`src/rtl/regfile_pkg.sv`:
```
// regfile_pkg: shared types and helpers for the locking register file
package regfile_pkg;
  typedef enum logic {RF_SRC_ALU = 1'b0, RF_SRC_LSU = 1'b1} rf_src_e;
  localparam int RF_ZERO_ADDR = 0;
  function automatic int slice_lo(input int k, input int w);
    return k * w;
  endfunction
endpackage

```
`src/rtl/regfile_lock_if.sv`:
```
// regfile_lock_if: read ports, write port, lock port and scoreboard view
interface regfile_lock_if import regfile_pkg::*; #(
  parameter int DataWidth = 32,
  parameter int AddrWidth = 5,
  parameter int NumRead = 2
) ();
  localparam int NumWords = 2**AddrWidth;
  logic [NumRead-1:0] rreq, rgnt, rvalid;
  logic [NumRead*AddrWidth-1:0] raddr;
  logic [NumRead*DataWidth-1:0] rdata;
  logic we;
  logic [AddrWidth-1:0] waddr;
  logic [DataWidth-1:0] wdata_alu, wdata_lsu;
  rf_src_e wsel;
  logic lock_req, lock_gnt;
  logic [AddrWidth-1:0] lock_addr;
  logic [NumWords-1:0] busy;
  modport master (
    output rreq, raddr, we, waddr, wdata_alu, wdata_lsu, wsel, lock_req, lock_addr,
    input rgnt, rvalid, rdata, lock_gnt, busy
  );
  modport slave (
    input rreq, raddr, we, waddr, wdata_alu, wdata_lsu, wsel, lock_req, lock_addr,
    output rgnt, rvalid, rdata, lock_gnt, busy
  );
endinterface

```
`src/rtl/regfile_scoreboard.sv`:
```
// regfile_scoreboard: per-register busy flags with lock grant and per-port busy lookup
module regfile_scoreboard import regfile_pkg::*; #(
  parameter int AddrWidth = 5,
  parameter int NumRead = 2
) (
  input  logic                         clk_i,
  input  logic                         rst_ni,
  input  logic                         we,
  input  logic [AddrWidth-1:0]         waddr,
  input  logic                         lock_req,
  input  logic [AddrWidth-1:0]         lock_addr,
  input  logic [NumRead*AddrWidth-1:0] raddr,
  output logic                         lock_gnt,
  output logic [NumRead-1:0]           rbusy,
  output logic [2**AddrWidth-1:0]      busy
);
  localparam int NumWords = 2**AddrWidth;
  localparam logic [AddrWidth-1:0] zero_addr = AddrWidth'(RF_ZERO_ADDR);
  logic [NumWords-1:0] busy_q, busy_d;
  assign lock_gnt = lock_req && (!busy_q[lock_addr] || (we && waddr == lock_addr));
  assign busy = busy_q;
  always_comb begin
    rbusy = '0;
    for (int k = 0; k < NumRead; k++) rbusy[k] = busy_q[raddr[slice_lo(k, AddrWidth) +: AddrWidth]];
  end
  // set after clear so a lock granted alongside a write to the same register wins
  always_comb begin
    busy_d = busy_q;
    if (we) busy_d[waddr] = 1'b0;
    if (lock_gnt && lock_addr != zero_addr) busy_d[lock_addr] = 1'b1;
  end
  always_ff @(posedge clk_i or negedge rst_ni)
    if (!rst_ni) busy_q <= '0;
    else busy_q <= busy_d;
endmodule

```
`src/rtl/regfile_lock.sv`:
```
// regfile_lock: clocked multi-port register file with lock scoreboard and write forwarding
module regfile_lock import regfile_pkg::*; #(
  parameter int DataWidth = 32,
  parameter int AddrWidth = 5,
  parameter int NumRead = 2,
  parameter int WriteForward = 1
) (
  input logic clk_i,
  input logic rst_ni,
  regfile_lock_if.slave bus
);
  localparam int NumWords = 2**AddrWidth;
  localparam logic [AddrWidth-1:0] zero_addr = AddrWidth'(RF_ZERO_ADDR);
  logic [DataWidth-1:0] mem [NumWords];
  logic [DataWidth-1:0] wdata;
  logic [AddrWidth-1:0] ra [NumRead];
  logic [NumRead-1:0] fwd, gnt, rbusy, rvalid_q;
  logic [DataWidth-1:0] rdata_q [NumRead];
  assign wdata = bus.wsel == RF_SRC_LSU ? bus.wdata_lsu : bus.wdata_alu;
  regfile_scoreboard #(.AddrWidth(AddrWidth), .NumRead(NumRead)) u_sb (
    .clk_i,
    .rst_ni,
    .we(bus.we),
    .waddr(bus.waddr),
    .lock_req(bus.lock_req),
    .lock_addr(bus.lock_addr),
    .raddr(bus.raddr),
    .lock_gnt(bus.lock_gnt),
    .rbusy,
    .busy(bus.busy)
  );
  // x0 never forwards, so its reads always come from the never-written mem[0]
  always_comb begin
    fwd = '0;
    gnt = '0;
    for (int k = 0; k < NumRead; k++) begin
      ra[k] = bus.raddr[slice_lo(k, AddrWidth) +: AddrWidth];
      fwd[k] = WriteForward != 0 && bus.we && bus.waddr == ra[k] && ra[k] != zero_addr;
      gnt[k] = bus.rreq[k] && (!rbusy[k] || fwd[k]);
    end
  end
  always_ff @(posedge clk_i or negedge rst_ni)
    if (!rst_ni) for (int i = 0; i < NumWords; i++) mem[i] <= '0;
    else if (bus.we && bus.waddr != zero_addr) mem[bus.waddr] <= wdata;
  always_ff @(posedge clk_i or negedge rst_ni)
    if (!rst_ni) begin
      rvalid_q <= '0;
      for (int k = 0; k < NumRead; k++) rdata_q[k] <= '0;
    end else begin
      rvalid_q <= gnt;
      for (int k = 0; k < NumRead; k++) if (gnt[k]) rdata_q[k] <= fwd[k] ? wdata : mem[ra[k]];
    end
  always_comb begin
    bus.rgnt = gnt;
    bus.rvalid = rvalid_q;
    bus.rdata = '0;
    for (int k = 0; k < NumRead; k++) bus.rdata[slice_lo(k, DataWidth) +: DataWidth] = rdata_q[k];
  end
endmodule

```
`src/flat_wrapper.sv`:
```
// flat-port wrapper written by rule: the top's interface ports become plain ports
module regfile_lock_flat import regfile_pkg::*;
#(
  parameter int DataWidth = 32,
  parameter int AddrWidth = 5,
  parameter int NumRead = 2,
  parameter int WriteForward = 1
)
  (clk_i, rst_ni, bus_rreq, bus_raddr, bus_we, bus_waddr, bus_wdata_alu, bus_wdata_lsu, bus_wsel, bus_lock_req, bus_lock_addr, bus_rgnt, bus_rvalid, bus_rdata, bus_lock_gnt, bus_busy);
  regfile_lock_if #(.DataWidth(DataWidth), .AddrWidth(AddrWidth), .NumRead(NumRead)) bus_i ();
  input logic clk_i;
  input logic rst_ni;
  input wire logic [$bits(bus_i.rreq)-1:0] bus_rreq;
  input wire logic [$bits(bus_i.raddr)-1:0] bus_raddr;
  input wire logic [$bits(bus_i.we)-1:0] bus_we;
  input wire logic [$bits(bus_i.waddr)-1:0] bus_waddr;
  input wire logic [$bits(bus_i.wdata_alu)-1:0] bus_wdata_alu;
  input wire logic [$bits(bus_i.wdata_lsu)-1:0] bus_wdata_lsu;
  input wire logic [$bits(bus_i.wsel)-1:0] bus_wsel;
  input wire logic [$bits(bus_i.lock_req)-1:0] bus_lock_req;
  input wire logic [$bits(bus_i.lock_addr)-1:0] bus_lock_addr;
  output wire logic [$bits(bus_i.rgnt)-1:0] bus_rgnt;
  output wire logic [$bits(bus_i.rvalid)-1:0] bus_rvalid;
  output wire logic [$bits(bus_i.rdata)-1:0] bus_rdata;
  output wire logic [$bits(bus_i.lock_gnt)-1:0] bus_lock_gnt;
  output wire logic [$bits(bus_i.busy)-1:0] bus_busy;
  assign bus_i.rreq = bus_rreq;
  assign bus_i.raddr = bus_raddr;
  assign bus_i.we = bus_we;
  assign bus_i.waddr = bus_waddr;
  assign bus_i.wdata_alu = bus_wdata_alu;
  assign bus_i.wdata_lsu = bus_wdata_lsu;
  assign bus_i.wsel = bus_wsel;
  assign bus_i.lock_req = bus_lock_req;
  assign bus_i.lock_addr = bus_lock_addr;
  assign bus_rgnt = bus_i.rgnt;
  assign bus_rvalid = bus_i.rvalid;
  assign bus_rdata = bus_i.rdata;
  assign bus_lock_gnt = bus_i.lock_gnt;
  assign bus_busy = bus_i.busy;
  regfile_lock #(.DataWidth(DataWidth), .AddrWidth(AddrWidth), .NumRead(NumRead), .WriteForward(WriteForward)) u_core (.clk_i(clk_i), .rst_ni(rst_ni), .bus(bus_i));
endmodule
```
`config.mk`:
```
export PLATFORM = asap7
export DESIGN_NAME = regfile_lock_flat
export DESIGN_NICKNAME = d
export VERILOG_FILES = /design/src/rtl/regfile_pkg.sv /design/src/rtl/regfile_lock_if.sv /design/src/rtl/regfile_scoreboard.sv /design/src/rtl/regfile_lock.sv /design/src/flat_wrapper.sv
export SDC_FILE = /design/constraint.sdc
export NUM_CORES = 2
export LEC_CHECK = 0
export BUFFER_PORTS_ARGS = -buffer_cell BUFx2_ASAP7_75t_R
export CAP_MARGIN = 20
export CORE_AREA = 1 1 46.4 46.6
export CORNER = WC
export DETAILED_ROUTE_END_ITERATION = 10
export DIE_AREA = 0 0 47.4 47.6
export PLACE_DENSITY_LB_ADDON = 0.2
export SLEW_MARGIN = 20
export SYNTH_ARGS = -nofsm -noshare
export SYNTH_HDL_FRONTEND = slang
export SYNTH_HIERARCHICAL = 1
export SYNTH_MINIMUM_KEEP_SIZE = 0
export SYNTH_SLANG_ARGS = --single-unit
export TNS_END_PERCENT = 30
```
`constraint.sdc`:
```
# times in ps, capacitances in fF
create_clock -name clk_i -period 831 [get_ports clk_i]
set_input_delay 166.2 -clock clk_i [delete_from_list [all_inputs] [get_ports clk_i]]
set_output_delay 166.2 -clock clk_i [all_outputs]
set_load 2 [all_outputs]
```
## Word level (Yosys, flattened, before mapping)

Index checks and enable logic that the tools add are counted.

- Logic and storage cells: 102
- Bits in registers: 1122
- Output and inout port bits: 101

- $lt $le $gt $ge: 10
- Multiplexer cells: 24
- Reduce and logical (&&, ||, !) cells: 23
- Equal/unequal tests: 3
- Bitwise operators: 6

Operators with widths:

| kind | number |
|---|---|
| $bwmux 1024 | 1 |
| $bmux 32 s5 | 2 |
| $mux 32 | 10 |
| $demux 32 s5 | 1 |
| $and 32x32->32 | 1 |
| $not 32->32 | 1 |
| $or 32x32->32 | 1 |
| $lt 5x6->1 const B | 4 |
| $reduce_bool 5->1 | 4 |
| $ge 6x6->1 const B | 3 |
| $not 5->6 | 3 |
| $bmux 1 s5 | 3 |
| $eq 5x5->1 | 3 |
| $logic_and 1x1->1 | 13 |
| $demux 1 s5 | 2 |
| $ge 5x1->1 const B | 2 |
| $lt 6x1->1 const B | 1 |
| $mux 1 | 5 |
| $logic_not 1->1 | 3 |
| $logic_or 1x1->1 | 3 |

## Depth between registers and ports, before layout

- Depth after elaboration: 9
- Mapped depth: 14

## Cells and area by module

The synthesis kept the hierarchy.

By module, submodules not included:

| module | cells an instance | seq. area each (sq um) | instances | area each (sq um) |
|---|---|---|---|---|
| regfile_lock | 7281 | 401.067 | 1 | 977.910 |
| regfile_scoreboard | 386 | 12.131 | 1 | 43.930 |

## Worst setup path before layout

No wires, ideal clock.

- Path kind: input -> output
- Start: in bus_raddr[1]
- End: out bus_rgnt[0]
- Arrival time: 613.8 ps
- Path buffers: 4
- Required time: 664.8 ps
- Slack: 51.0 ps
- Cell stages on the path: 12
- Cell sequence: BUFx2 NAND2x1 OA211x2 OR3x1 AND3x1 OR3x1 OA21x2 AO21x1 BUFx2 INVx1 BUFx3 BUFx2

- Longest elaborated chain between the ends: 5
- Elaborated cells on any way between the ends: 9
- Classes of those cells: 1 x eq/ne; 2 x mux; 6 x reduce/logical

Ends and longest elaborated chain:

| item | line | text |
|---|---|---|
| start: declaration | flat_wrapper.sv:14 | `input wire logic [$bits(bus_i.raddr)-1:0] bus_raddr;` |
| $bmux 1 s5 | regfile_scoreboard.sv:24 | `for (int k = 0; k < NumRead; k++) rbusy[k] = busy_q[raddr[slice_lo(k, AddrWidth) +: AddrWidth]];` |
| $mux 1 (not written as such) | regfile_scoreboard.sv:24 |  |
| via u_core.rbusy[0] | regfile_lock.sv:17 | `logic [NumRead-1:0] fwd, gnt, rbusy, rvalid_q;` |
| $logic_not 1->1 | regfile_lock.sv:39 | `gnt[k] = bus.rreq[k] && (!rbusy[k] \|\| fwd[k]);` |
| $logic_or 1x1->1 | regfile_lock.sv:39 |  |
| $logic_and 1x1->1 | regfile_lock.sv:39 |  |
| end: declaration | flat_wrapper.sv:22 | `output wire logic [$bits(bus_i.rgnt)-1:0] bus_rgnt;` |

The timed path passes the listed nets, and every way through them passes these cells. The select of a mux whose other input is x is not followed.

## Worst setup path in the final report

- Start: in bus_raddr[5]
- End: out bus_rgnt[1]

Same word-level chain as after synthesis.

==> impl_metrics.yaml <==
status:
  status: "finished, final reports clean"
setup_path:
  worstPathArrival_ps: 656
  cp-start-kind: "input pin"
  crit_required_ps: 665
  max_stage_delay_ps: 71
  endpoint_kind: "output port"
  slowest_stage: "OA211x2"
  worstPathCellList: "BUFx8 -> INVx1 -> OA211x2 -> OR3x1 -> AND3x1 -> OR3x1 -> OA21x2 -> INVx1 -> OAI21x1 -> INVx3 -> BUFx2"
  crit_fanout: 20
  cp_top_family: "buffers and inverters"
  worst-path-buf-inv: 5
  worstSetupPathType: "in2out"
global_route:
  grt_pass1_vias: 69122
  grt_overflow: 0
  grtUsageTotal_pct: 18.06
  grt_max_degree: 90
  grt_pass1_wl_um: 48360
timing:
  post-route-period-util_pct: 98.94
  setup_viol: 0
  max_freq_ghz: 1.216
  finClkSkew_ps: 12.77
  fin_setup_tns_ps: 0
  rsz0062_at_grt: "no"
  fin_ws_ps: 8.824
  finalHoldViolCount: 0
  period_needed_ps: 822.2
  hold_ws_ps: 52.83
  tightest_slew_ps: 297.0
  relSlewSlack_pct: 7.195
  drv_slew: 0
cells_and_area:
  design_area_sq_um: 1108
  fin_nets: 8643
  finalCoreUtilization_pct: 53.84
  drive_gt1_share_pct: 35.52
  final_cells: 9020
  diodes: 0
  syn2layout_area_growth_pct: 8.409
logic_synthesis:
  synth_xor_area_share_pct: 0.1883
  synth.cell_area_sq_um: 1022
  synth-compound-area-share_pct: 30.94
  yosys-top-cells-area: "DFFASRHQNx1 (40%), NAND2x1 (12%), OA21x2 (11%)"
  seq_area_frac_synth_pct: 40.44
  syn_area_per_cell_sq_um: 0.1333
  synthArstFlopShare_pct: 100.0
  synth_comb_area_leader: "compound AO/OA/AOI/OAI gates"
  yosys-top-cells-count: "NAND2x1 (1375), OA21x2 (1131), DFFASRHQNx1 (1090)"
  yosysMostFrequentCell: "NAND2x1"
  ys_types: 35
  ys.flop_type: "DFFASRHQNx1"
  yosysTopAreaCell: "DFFASRHQNx1"
  post-synth-top-area-fraction_pct: 40.44
  synth_warnings: 34
  syn_inst: 7667
  yosys_register_bits: 1090
  synthAdderAreaFrac_pct: 0
  synth-simple-area-share_pct: 20.03
place:
  placed_cell_area_sq_um: 1066
  place.gp.congestion: 0.6125
  dp_hpwl_um: 21720
  port-buffer-count: 191
  dp_worst_setup_slack_ps: 31.73
  placed_cells: 8882
power:
  powerDensity_nw_per_um2: 3925
  irDropWorstVdd_mv: 1.916
  fin_total_pwr_mw: 4.348
  leakage_nw: 10620
flow_run:
  maxCapViolCount: 0
drt:
  drt-pass1-iter-count: 6
  drc: 0
  vias: 84511
  drt_iter0_drc: 2676
  ant_nets: 0
  vias_per_cell: 9.369
  wl_per_cell_um: 3.912
  wl_um: 35280
clock_network:
  cts_buffers: 67
  clock_latency_ps: 136
  cts_max_level: 3
  cts_tree: "done"
  hold_buffers: 0
  cts-root-buf: "BUFx16f"
  clockBufferDepth: 3
  path_clk_slew_ps: 22
  clock-sinks: 1090
floorplan:
  core_sq_um: 2058
  die_height_um: 47.60
  rows: 168
  io_pins: 192
  dieArea_sq_um: 2256
  die_x_um: 47.40
  start_util_pct: 49.66
min_path:
  hold_path.class: "in2async"
==> flip-flops by register name (all words and copies together) (netlist names) <==
name and count:
u_core/mem 992, u_core/bus.rdata 64, u_core/u_sb/busy 32, u_core/bus.rvalid 2
==> placed cells by master (no fill, tap or decap), drive strengths merged <==
cell type  count
AND2         339
AND3         120
AND4           3
AO21         680
AO22          42
AO221         92
AO32          61
AO33           4
AOI21          9
AOI211        66
AOI22         27
AOI221        27
BUF          658
CKINVDC        2
DFFASRHQN   1090
INV          497
NAND2       1375
NOR2          45
OA21        1131
OA211        684
OA22          17
OA31           1
OAI21         85
OAI22          1
OR2          144
OR3          201
OR4           93
OR5            3
TIEHI       1090
XNOR2         12
==> power breakdown <==
| part | leakage [nW] | internal [mW] | total [mW] | switching (mW) |
|---|---|---|---|---|
| Sequential | 2930 | 1.51 | 1.75 | 0.235 |
| Combinational | 6890 | 0.757 | 1.39 | 0.628 |
| Clock | 799 | 0.748 | 1.21 | 0.460 |
| Total | 10600 | 3.01 | 4.35 | 1.32 |
==> kinds of logic after synthesis <==
| family | Yosys count |
|---|---|
| other | 2 |
| flip-flops | 1090 |
| AND/OR/NAND/NOR | 2323 |
| buffers and inverters | 1313 |
| AO/OA/AOI/OAI | 2927 |
| XOR/XNOR | 12 |
==> layout make-up <==
type,count,area [sq um]
inverter,488,22.19
timing repair buffer,553,52.46
tap,421,12.28
clock inverter,11,1.545
multi-input combinational,5262,523.1
sequential,1090,413.2
clock buffer,105,35.31
fill,10437,949.8
tie,1090,47.68
==> path summary, 6_finish.rpt <==
kind | cells past startpoint | end | startpoint | slack (ps)
max | 11 | bus_rgnt[1] | bus_raddr[5] | 9
min | 1 | u_core/mem[688] | rst_ni | 53
max reg2reg | 12 | u_core/bus.rdata[22] | u_core/u_sb/busy[19] | 158
min reg2reg | 1 | u_core/bus.rdata[20] | u_core/bus.rdata[20] | 86
max in group asynchronous | 3 | u_core/mem[228] | rst_ni | 502
min in group clk_i | 1 | u_core/bus.rdata[20] | u_core/bus.rdata[20] | 86
==> timing repair <==
action	4_1_cts	5_1_grt
endpoints found under the setup margin	0	1
resized for setup	0	0
setup buffers	0	4
==> layer usage <==
| layer | wire length (um) | vias up | track usage [%] |
|---|---|---|---|
| M6 | 46 | 8 | 0.1224 |
| M7 | 24 | - | 0.1026 |
| M2 | 10560 | 47249 | 41.29 |
| M1 | - | 27070 | - |
| M3 | 16720 | 9285 | 36.19 |
| M4 | 6709 | 858 | 7.294 |
| M5 | 1218 | 41 | 3.888 |
==> worst reg2reg max path, stage delays in order (launching register included) <==
cell and delay, ps:
DFFASRHQNx1 99, BUFx2 40, NAND2x1 12, OA211x2 55, OR3x1 45, AND3x1 26, OR3x1 44, OA21x2 29
AO21x2 46, INVx2 17, BUFx3 102, AND3x1 88, AO221x1 37
(Power assumes the default switching activity.)
